`src/rtl/ota_stim_pkg.sv`:
```
// rtl/ota_stim_pkg.sv - shared types and default constants for the OTA stimulus engine
package ota_stim_pkg;

  typedef enum logic [1:0] {
    IDLE    = 2'd0,
    SETTLE  = 2'd1,
    MEASURE = 2'd2,
    DONE    = 2'd3
  } state_t;

  localparam int unsigned SETTLE_CYC_DEF = 64;
  localparam int unsigned WIN_LOG2_DEF   = 8;
  localparam int unsigned CODE_W_DEF     = 8;

endpackage

```
`src/rtl/ota_sd_mod.sv`:
```
// rtl/ota_sd_mod.sv - first-order sigma-delta modulator with registered differential outputs
module ota_sd_mod #(
  parameter int unsigned CODE_W = 8
) (
  input  logic              clk,
  input  logic              rst_n,
  input  logic              en,
  input  logic [CODE_W-1:0] code,
  output logic              sd_p,
  output logic              sd_n
);

  logic [CODE_W-1:0] r_acc;
  logic              r_sd_p;
  logic              r_sd_n;
  logic [CODE_W:0]   w_sum;

  assign w_sum = {1'b0, r_acc} + {1'b0, code};

  // Accumulate the code each cycle; the carry out is the bitstream, both polarities
  // registered together. Disabled means cleared accumulator and both outputs low.
  always_ff @(posedge clk or negedge rst_n) begin
    if (!rst_n) begin
      r_acc  <= '0;
      r_sd_p <= 1'b0;
      r_sd_n <= 1'b0;
    end else if (en) begin
      r_acc  <= w_sum[CODE_W-1:0];
      r_sd_p <= w_sum[CODE_W];
      r_sd_n <= ~w_sum[CODE_W];
    end else begin
      r_acc  <= '0;
      r_sd_p <= 1'b0;
      r_sd_n <= 1'b0;
    end
  end

  assign sd_p = r_sd_p;
  assign sd_n = r_sd_n;

endmodule

```
`src/rtl/ota_sd_stim.sv`:
```
// rtl/ota_sd_stim.sv - sigma-delta stimulus generator with settle+measure high-cycle counter
module ota_sd_stim
  import ota_stim_pkg::*;
#(
  parameter int unsigned SETTLE_CYC = SETTLE_CYC_DEF,
  parameter int unsigned WIN_LOG2   = WIN_LOG2_DEF,
  parameter int unsigned CODE_W     = CODE_W_DEF
) (
  input  logic                clk,
  input  logic                rst_n,
  input  logic                mod_en_i,
  input  logic [CODE_W-1:0]   code_i,
  input  logic                load_i,
  input  logic                start_i,
  input  logic                meas_i,
  output logic                sd_p_o,
  output logic                sd_n_o,
  output logic                busy_o,
  output logic [WIN_LOG2:0]   result_o,
  output logic                result_valid_o
);

  localparam logic [15:0] SETTLE_LAST = 16'(SETTLE_CYC - 1);

  state_t              r_state;
  state_t              w_state_nxt;
  logic [CODE_W-1:0]   r_code;
  logic [1:0]          r_sync;
  logic [15:0]         r_settle_cnt;
  logic [WIN_LOG2-1:0] r_win_cnt;
  logic [WIN_LOG2:0]   r_hi_cnt;
  logic [WIN_LOG2:0]   w_hi_nxt;
  logic [WIN_LOG2:0]   r_result;
  logic                r_result_valid;
  logic                w_busy;
  logic                w_settle_last;
  logic                w_win_last;
  logic                w_meas_s;

  assign w_meas_s      = r_sync[1];
  assign w_settle_last = (r_settle_cnt == SETTLE_LAST);
  assign w_win_last    = &r_win_cnt;
  assign w_hi_nxt      = r_hi_cnt + {{WIN_LOG2{1'b0}}, w_meas_s};

  ota_sd_mod #(
    .CODE_W (CODE_W)
  ) u_mod (
    .clk   (clk),
    .rst_n (rst_n),
    .en    (mod_en_i),
    .code  (r_code),
    .sd_p  (sd_p_o),
    .sd_n  (sd_n_o)
  );

  // Two-flop synchroniser for the asynchronous comparator output.
  always_ff @(posedge clk or negedge rst_n) begin
    if (!rst_n) begin
      r_sync <= '0;
    end else begin
      r_sync <= {r_sync[0], meas_i};
    end
  end

  // Code register; frozen while a run is settling or measuring.
  always_ff @(posedge clk or negedge rst_n) begin
    if (!rst_n) begin
      r_code <= '0;
    end else if (load_i && !w_busy) begin
      r_code <= code_i;
    end
  end

  // FSM state register.
  always_ff @(posedge clk or negedge rst_n) begin
    if (!rst_n) begin
      r_state <= IDLE;
    end else begin
      r_state <= w_state_nxt;
    end
  end

  // FSM next state; start is only honoured from IDLE, so it is dropped in DONE.
  always_comb begin
    w_state_nxt = r_state;
    case (r_state)
      IDLE:    if (start_i)       w_state_nxt = SETTLE;
      SETTLE:  if (w_settle_last) w_state_nxt = MEASURE;
      MEASURE: if (w_win_last)    w_state_nxt = DONE;
      DONE:                       w_state_nxt = IDLE;
      default:                    w_state_nxt = IDLE;
    endcase
  end

  // FSM outputs; DONE is deliberately not busy so a load can land there.
  always_comb begin
    w_busy = 1'b0;
    case (r_state)
      SETTLE, MEASURE: w_busy = 1'b1;
      default:         w_busy = 1'b0;
    endcase
  end

  // Settle, window and high-cycle counters.
  always_ff @(posedge clk or negedge rst_n) begin
    if (!rst_n) begin
      r_settle_cnt <= '0;
      r_win_cnt    <= '0;
      r_hi_cnt     <= '0;
    end else begin
      case (r_state)
        IDLE: begin
          if (start_i) r_settle_cnt <= '0;
        end
        SETTLE: begin
          if (w_settle_last) begin
            r_win_cnt <= '0;
            r_hi_cnt  <= '0;
          end else begin
            r_settle_cnt <= r_settle_cnt + 16'd1;
          end
        end
        MEASURE: begin
          r_win_cnt <= r_win_cnt + 1'b1;
          r_hi_cnt  <= w_hi_nxt;
        end
        default: ;
      endcase
    end
  end

  // Result capture on the last measure edge so result and valid appear together in DONE.
  always_ff @(posedge clk or negedge rst_n) begin
    if (!rst_n) begin
      r_result       <= '0;
      r_result_valid <= 1'b0;
    end else if (r_state == MEASURE && w_win_last) begin
      r_result       <= w_hi_nxt;
      r_result_valid <= 1'b1;
    end else begin
      r_result_valid <= 1'b0;
    end
  end

  assign busy_o         = w_busy;
  assign result_o       = r_result;
  assign result_valid_o = r_result_valid;

endmodule

```
`config.mk`:
```
export PLATFORM = ihp-sg13g2
export DESIGN_NAME = ota_sd_stim
export DESIGN_NICKNAME = d
export VERILOG_FILES = /design/src/rtl/ota_stim_pkg.sv /design/src/rtl/ota_sd_mod.sv /design/src/rtl/ota_sd_stim.sv
export SDC_FILE = /design/constraint.sdc
export NUM_CORES = 1
export LEC_CHECK = 0
export ABC_CLOCK_PERIOD_IN_PS = 3250
export BUFFER_PORTS_ARGS = -buffer_cell sg13g2_buf_2
export CAP_MARGIN = 40
export CORE_ASPECT_RATIO = 0.75
export CORE_UTILIZATION = 40
export CTS_CLUSTER_DIAMETER = 60
export CTS_CLUSTER_SIZE = 6
export DETAILED_ROUTE_END_ITERATION = 10
export PLACE_DENSITY = 0.69
export SETUP_SLACK_MARGIN = 0.5
export SYNTH_ARGS = -nofsm -noshare
export SYNTH_HDL_FRONTEND = slang
export SYNTH_SLANG_ARGS = --single-unit
export TNS_END_PERCENT = 30
```
`constraint.sdc`:
```
create_clock -name clk -period 3.25 [get_ports clk]
set_input_delay 0.1625 -clock clk [delete_from_list [all_inputs] [get_ports clk]]
set_output_delay 0.1625 -clock clk [all_outputs]
set_load 0.005 [all_outputs]
```
==> out/metrics.yaml, run 1 <==
power_and_ir_drop:
  swShare_pct: 14.7
  vdd_ir_drop_max_mv: 4.38
  comb_power_share_pct: 1.0
  p_int_mw: 1.83
  seqPwrFrac_pct: 50.1
  p_total_mw: 2.15
  p_per_area_nw_per_um2: 305
  pwr-share-clk_pct: 48.9
  p_leak_nw: 504
  p_switching_uw: 315
synth:
  synth_most_common_cell: "dfrbpq_1"
  synth_common_cells: "dfrbpq_1, nor2_1, o21ai_1, nand2_1, xnor2_1"
  synthFlopType: "dfrbpq_1"
  synth_top_cell_area_share_pct: 53.6
  synth_nets: 356
  netlist-cell-type-count: 32
  yosysTopAreaCell: "dfrbpq_1"
  synth_warnings: 1
  synth.area.top_cells: "dfrbpq_1, o21ai_1, xnor2_1"
  synthCells: 342
  syn_area_per_cell_um2: 17.4
  synth_seq_cells: 65
  synth_area_um2: 5940
  seq_area_frac_synth_pct: 53.6
critical_path:
  rr_worst_depth: 7
  critPathRequiredTime_ns: 3.41
  crit_type: "reg -> reg"
  cp_top_family: "simple AND/OR/NAND/NOR gates"
  crit_path_frequent_cell: "buf_1"
  cp_max_fo: 8
  crit_buf_inv: 2
  slowest_stage: "nand4_1"
  worstPathArrival_ns: 1.73
  end_kind: "flop"
  slowest_delay_ns: 0.26
  start_kind: "flop"
  cp-startpoint: "r_win_cnt[0]"
  path_depth: 7
  timing.rr.start: "r_win_cnt[0]"
  worstPathCellList: "nand3_1, nor2_2, and3_1, nand4_1, buf_1, buf_1, o21ai_1"
cells_and_area:
  syn_to_final_growth_pct: 18.4
  finalNonFillerCells: 408
  antenna_cells_inserted: 0
  final_net_count: 409
  finish.utilization_pct: 49.1
  post-route-cell-area_um2: 7030
  drive_gt1_share_pct: 12.0
global_routing:
  grt_usage_pct: 5.24
  grt_pass1_vias: 2537
  antenna_found_initial: 0
  grt_pass1_wl_mm: 14.8
  grt_overflow_total: 0
  grt_max_degree: 17
clocking:
  clkLatencyLatePin_ns: 0.29
  clk_path_buf_depth: 2
  clock_sinks: 65
  cts_tree: "built"
  cts_root_buffer: "buf_8"
  ctsResizeCount: 0
  clkTransAtPathRegs_ns: 0.03
  cts_made_buffers: 17
  htreeDepth: 4
  cts_setup_buffers: 0
  holdBufCountCts: 1
route:
  drt_pass1_iterations: 4
  drt_iter0_markers: 130
  wl_per_cell_um: 21.8
  ant_nets: 0
  post-route-drc-count: 0
  vias: 2480
  routed_wl_mm: 8.91
  viasPerCell: 6.08
sta:
  hold_ws_ns: 0.0568
  fin_crit_ns: 1.57
  drv_fanout: 1
  rsz0062_at_grt: "false"
  setup_viol_count_final: 0
  worst_slack_ns: 1.68
  finalHoldViolations: 0
  slew_headroom_pct: 81.8
  max_freq_ghz: 0.636
  timing.final.crit_share_pct: 48.3
  drv_slew: 0
  tns_ns: 0
  finalClockSkew_ns: 0.00627
  tightest_slew_ns: 0.456
floorplanning:
  tap_cells: 0
  die_h_um: 141
  die-area_um2: 24700
  die_w_um: 176
  initial_core_util_pct: 41.5
  io_pins: 27
  rows: 27
  core_area_um2: 14300
place:
  place.gp.congestion: 0.447
  dpl_cell_area_um2: 6180
  port_buffers: 26
  place_ws_ns: 1.69
  place_hpwl_mm: 6.34
  dp_cells: 375
hold_path:
  hp-class: "in -> async"
run:
  maxCapViolCount: 0
status:
  outcome: "finished, violations left"
  violations: "max-fanout violations"
## logic make-up (layout without fill, tap and decap cells)
logic type                Yosys count  in the layout  share of synthesized area [%]
and+or+nand+nor                   141            141                           20.7
DFF                                65             65                           53.6
xor gates and xnor gates           32             32                           7.82
buffers and inverters              30             96                           3.82
AOI/OAI and AO/OA                  59             59                           9.47
muxes                              15             15                           4.58
## worst reg2reg max path, stage by stage (launching register included)
cell	delay, ns
dfrbpq_1	0.21
nand3_1	0.16
nor2_2	0.13
and3_1	0.22
nand4_1	0.26
buf_1	0.19
buf_1	0.16
o21ai_1	0.11
## sequential cells by signal (all words and copies together) (netlist names), 2 cells and up
signal        count
r_code            8
u_mod.r_acc       8
r_sync            2
r_state           2
r_win_cnt         8
r_settle_cnt     16
r_hi_cnt          9
result_o          9
## cells in the final DEF (no fill, tap or decap), types with 11 or more instances in the layout
cell type,Yosys,routed
inv_1,19,34
nand3_1,12,12
a21oi_1,11,11
buf_16,0,16
o21ai_1,41,41
xnor2_1,22,22
mux2_1,15,15
nor2_1,41,41
dfrbpq_1,65,65
nand2_1,38,38
buf_1,4,18
buf_2,3,26
## cell type report
class,instances,area [µm²]
Sequential cell,65,3180
Fill cell,793,7280
Clock inverter,15,81.6
Inverter,19,103
Timing Repair Buffer,45,383
Clock buffer,17,749
Multi-Input combinational cell,247,2530
## final timing paths
kind                                    endpoint  slack [ns]
worst max register to register       result_o[0]        1.68
worst min-delay path                r_win_cnt[1]        0.06
worst min register to register         r_sync[1]        0.22
max in group asynchronous       r_settle_cnt[15]        2.39
worst max-delay path                 result_o[0]        1.68
min in group clk                  u_mod.r_acc[4]        0.06
## layer usage
| layer | track usage (%) | wire length, µm | vias to the layer above |
|---|---|---|---|
| Metal2 | 12.7 | 4740 | 1101 |
| Metal1 | - | - | 1342 |
| Metal5 | 0 | 0 | - |
| Metal3 | 8.63 | 4040 | 37 |
| Metal4 | 0.0932 | 134 | 0 |
## power groups by stage
stage / Clock (mW) / Sequential [mW] / Combinational (mW)
floorplan: 0 / 1.08 / 0.00204
global placement: 0 / 1.08 / 0.0216
detailed placement: 0 / 1.08 / 0.0217
CTS: 1.07 / 1.07 / 0.0226
global route: 1.10 / 1.07 / 0.0246
finish: 1.05 / 1.07 / 0.0222
Note: power is estimated with default switching activity, not from simulation.
==> run 2, diff against run 1 <==
Settings changed: ABC_CLOCK_PERIOD_IN_PS 3250 to 1550.
Clock period 3.25 ns to 1.55 ns, I/O delays scaled along.
==> run 2 against run 1 <==
  * The flow still finishes with violations (max-fanout violations)
  * Non-clock buffer count is 69 higher
  * Via count is 12% higher
  * Clock-buffer cell count stayed put
  * Combinational power grew to 2.9 times the previous value
  * Hold slack better by 0.020 ns
  * Largest cell class unchanged
  * Largest power group unchanged
==> out/metrics.yaml, run 2 (synthesized netlist as in run 1, its figures left out) <==
sta:
  timing.final.crit_share_pct: 81.2
  tns_ns: 0
  drv_slew: 0
  tightest_slew_ns: 0.236
  finalClockSkew_ns: 0.00826
  fin_crit_ns: 1.26
  finalHoldViolations: 0
  setup_viol_count_final: 0
  drv_fanout: 1
  slew_headroom_pct: 90.6
  max_freq_ghz: 0.795
  rsz0062_at_grt: "true"
clocking:
  clock_sinks: 65
  clkTransAtPathRegs_ns: 0.03
  cts_made_buffers: 17
  clk_path_buf_depth: 2
  cts_tree: "built"
  htreeDepth: 4
  cts_root_buffer: "buf_8"
  clkLatencyLatePin_ns: 0.29
critical_path:
  cp_top_family: "simple AND/OR/NAND/NOR gates"
  end_kind: "flop"
  start_kind: "flop"
  critPathRequiredTime_ns: 1.73
  slowest_delay_ns: 0.20
  crit_buf_inv: 2
  worstPathCellList: "nor4_2, nand3_1, o21ai_1, buf_1, nand2_2, buf_8, a21o_1, a21o_1"
  cp_max_fo: 4
  worstPathArrival_ns: 1.44
  path_depth: 8
  slowest_stage: "dfrbpq_2"
  timing.rr.start: "r_settle_cnt[11]"
  rr_worst_depth: 8
  rrSetupSlack_ns: 0.29
  crit_path_frequent_cell: "a21o_1"
  crit_type: "reg -> reg"
  r2r-end: "r_hi_cnt[2]"
place:
  place_hpwl_mm: 6.82
  port_buffers: 26
  place.gp.congestion: 0.447
  dp_cells: 383
  dpl_cell_area_um2: 6270
power_and_ir_drop:
  p_switching_uw: 658
  swShare_pct: 14.6
  comb_power_share_pct: 1.4
  seqPwrFrac_pct: 50.0
  p_per_area_nw_per_um2: 578
  pwr-share-clk_pct: 48.6
  p_leak_nw: 462
  vdd_ir_drop_max_mv: 4.45
  p_int_mw: 3.85
route:
  vias: 2768
  routed-wl-metal4_um: 152
  drt_iter0_markers: 196
  ant_nets: 0
  post-route-drc-count: 0
  wl_per_cell_um: 21.8
  dr_wl_metal3_mm: 4.48
  drt-metal2-wl_mm: 5.76
  drt_pass1_iterations: 4
  viasPerCell: 5.80
  routed_wl_mm: 10.4
cells_and_area:
  antenna_cells_inserted: 0
  multiInputGateArea_um2: 2590
  seq_area_um2: 3220
  syn_to_final_growth_pct: 31.5
  final_net_count: 478
  post-route-cell-area_um2: 7810
  fillCellCount: 771
  layout_commonest_cell: "buf_1"
  largest_register_ffs: 16
  drive_gt1_share_pct: 20.1
  mostFrequentLayoutCells: "buf_1, dfrbpq_1, o21ai_1, nor2_1, nand2_1"
  finalNonFillerCells: 477
  largest-register: "r_settle_cnt"
hold_path:
  whs_endpoint: "r_state[0]"
  hp-class: "in -> reg"
  whs_path_depth: 4
  hp-start: "start_i"
floorplanning:
  core_area_um2: 14300
  initial_core_util_pct: 41.5
  tap_cells: 0
  die_w_um: 176
  die-area_um2: 24700
  die_h_um: 141
  io_pins: 27
  rows: 27
status:
  violations: "max-fanout violations"
  outcome: "finished, violations left"
global_routing:
  antenna_found_initial: 0
  grt_usage_pct: 5.72
  grt_pass1_vias: 2651
  grt_pass1_wl_mm: 16.2
  grt_overflow_total: 0
  grt_max_degree: 17
run:
  maxCapViolCount: 0
-- run 2: changes by cell type in the layout (fill, tap and decap cells not counted), sizes merged --
cell,delta
dlygate4sd3,+10
buf,+59
-- run 2: stage by stage --
step	total power, mW	util (%)	hold slack (ns)	worst slack (ns)
4_1_cts	4.54	52.9	0.0684	0.301
3_5_place_dp	2.32	43.8	0.169	0.184
6_report	4.51	54.6	0.0765	0.292
2_1_floorplan	2.28	-	0.110	0.439
3_3_place_gp	2.32	43.8	0.169	0.228
5_1_grt	4.63	54.6	0.0854	0.216
-- run 2: routing by layer --
metal	up-vias	track usage (%)	part of all wire, %
Metal5	-	0	0
Metal4	0	0	1.5
Metal3	38	8.86	43
Metal2	1253	14.7	55
Metal1	1477	-	-
-- run 2: area by class of cell --
| type | instances | share of cell area [%] |
|---|---|---|
| inverters | 19 | 1.32 |
| repair buffers | 114 | 13.7 |
| multi-input cells | 247 | 33.1 |
| clock inverters | 15 | 1.05 |
| flip-flops and latches | 65 | 41.3 |
| clock buffers | 17 | 9.60 |
-- run 2: worst max-delay path by stage --
stage	start	end	slack [ns]
after detailed placement	r_settle_cnt[10]	r_settle_cnt[5]	0.18
after CTS	r_settle_cnt[7]	r_hi_cnt[7]	0.30
after floorplan	r_win_cnt[1]	result_o[7]	0.44
after global routing	r_settle_cnt[7]	r_hi_cnt[7]	0.22
final	r_settle_cnt[11]	r_hi_cnt[2]	0.29
after global placement	r_settle_cnt[10]	r_settle_cnt[5]	0.23
-- run 2: timing repair --
item                                    in CTS  in global routing
gates cloned                                 0                  0
resized for setup                           27                 15
endpoints found under the setup margin      58                 54
setup buffers                               24                 27
pin swaps                                    9                  9
endpoints found under the hold margin       13                  0
hold buffers                                11                  0
-- run 2: worst min-delay path, cell delays in order --
cell	delay, ns
buf_2	0.07
nand2b_1	0.04
and2_1	0.08
o21ai_1	0.05
-- run 2: power groups by stage --
stage,Sequential (mW),Clock [mW],Combinational [mW]
2_1_floorplan,2.27,0,0.00424
3_3_place_gp,2.27,0,0.0467
3_5_place_dp,2.27,0,0.0470
4_1_cts,2.26,2.22,0.0646
5_1_grt,2.26,2.31,0.0698
6_report,2.26,2.19,0.0636
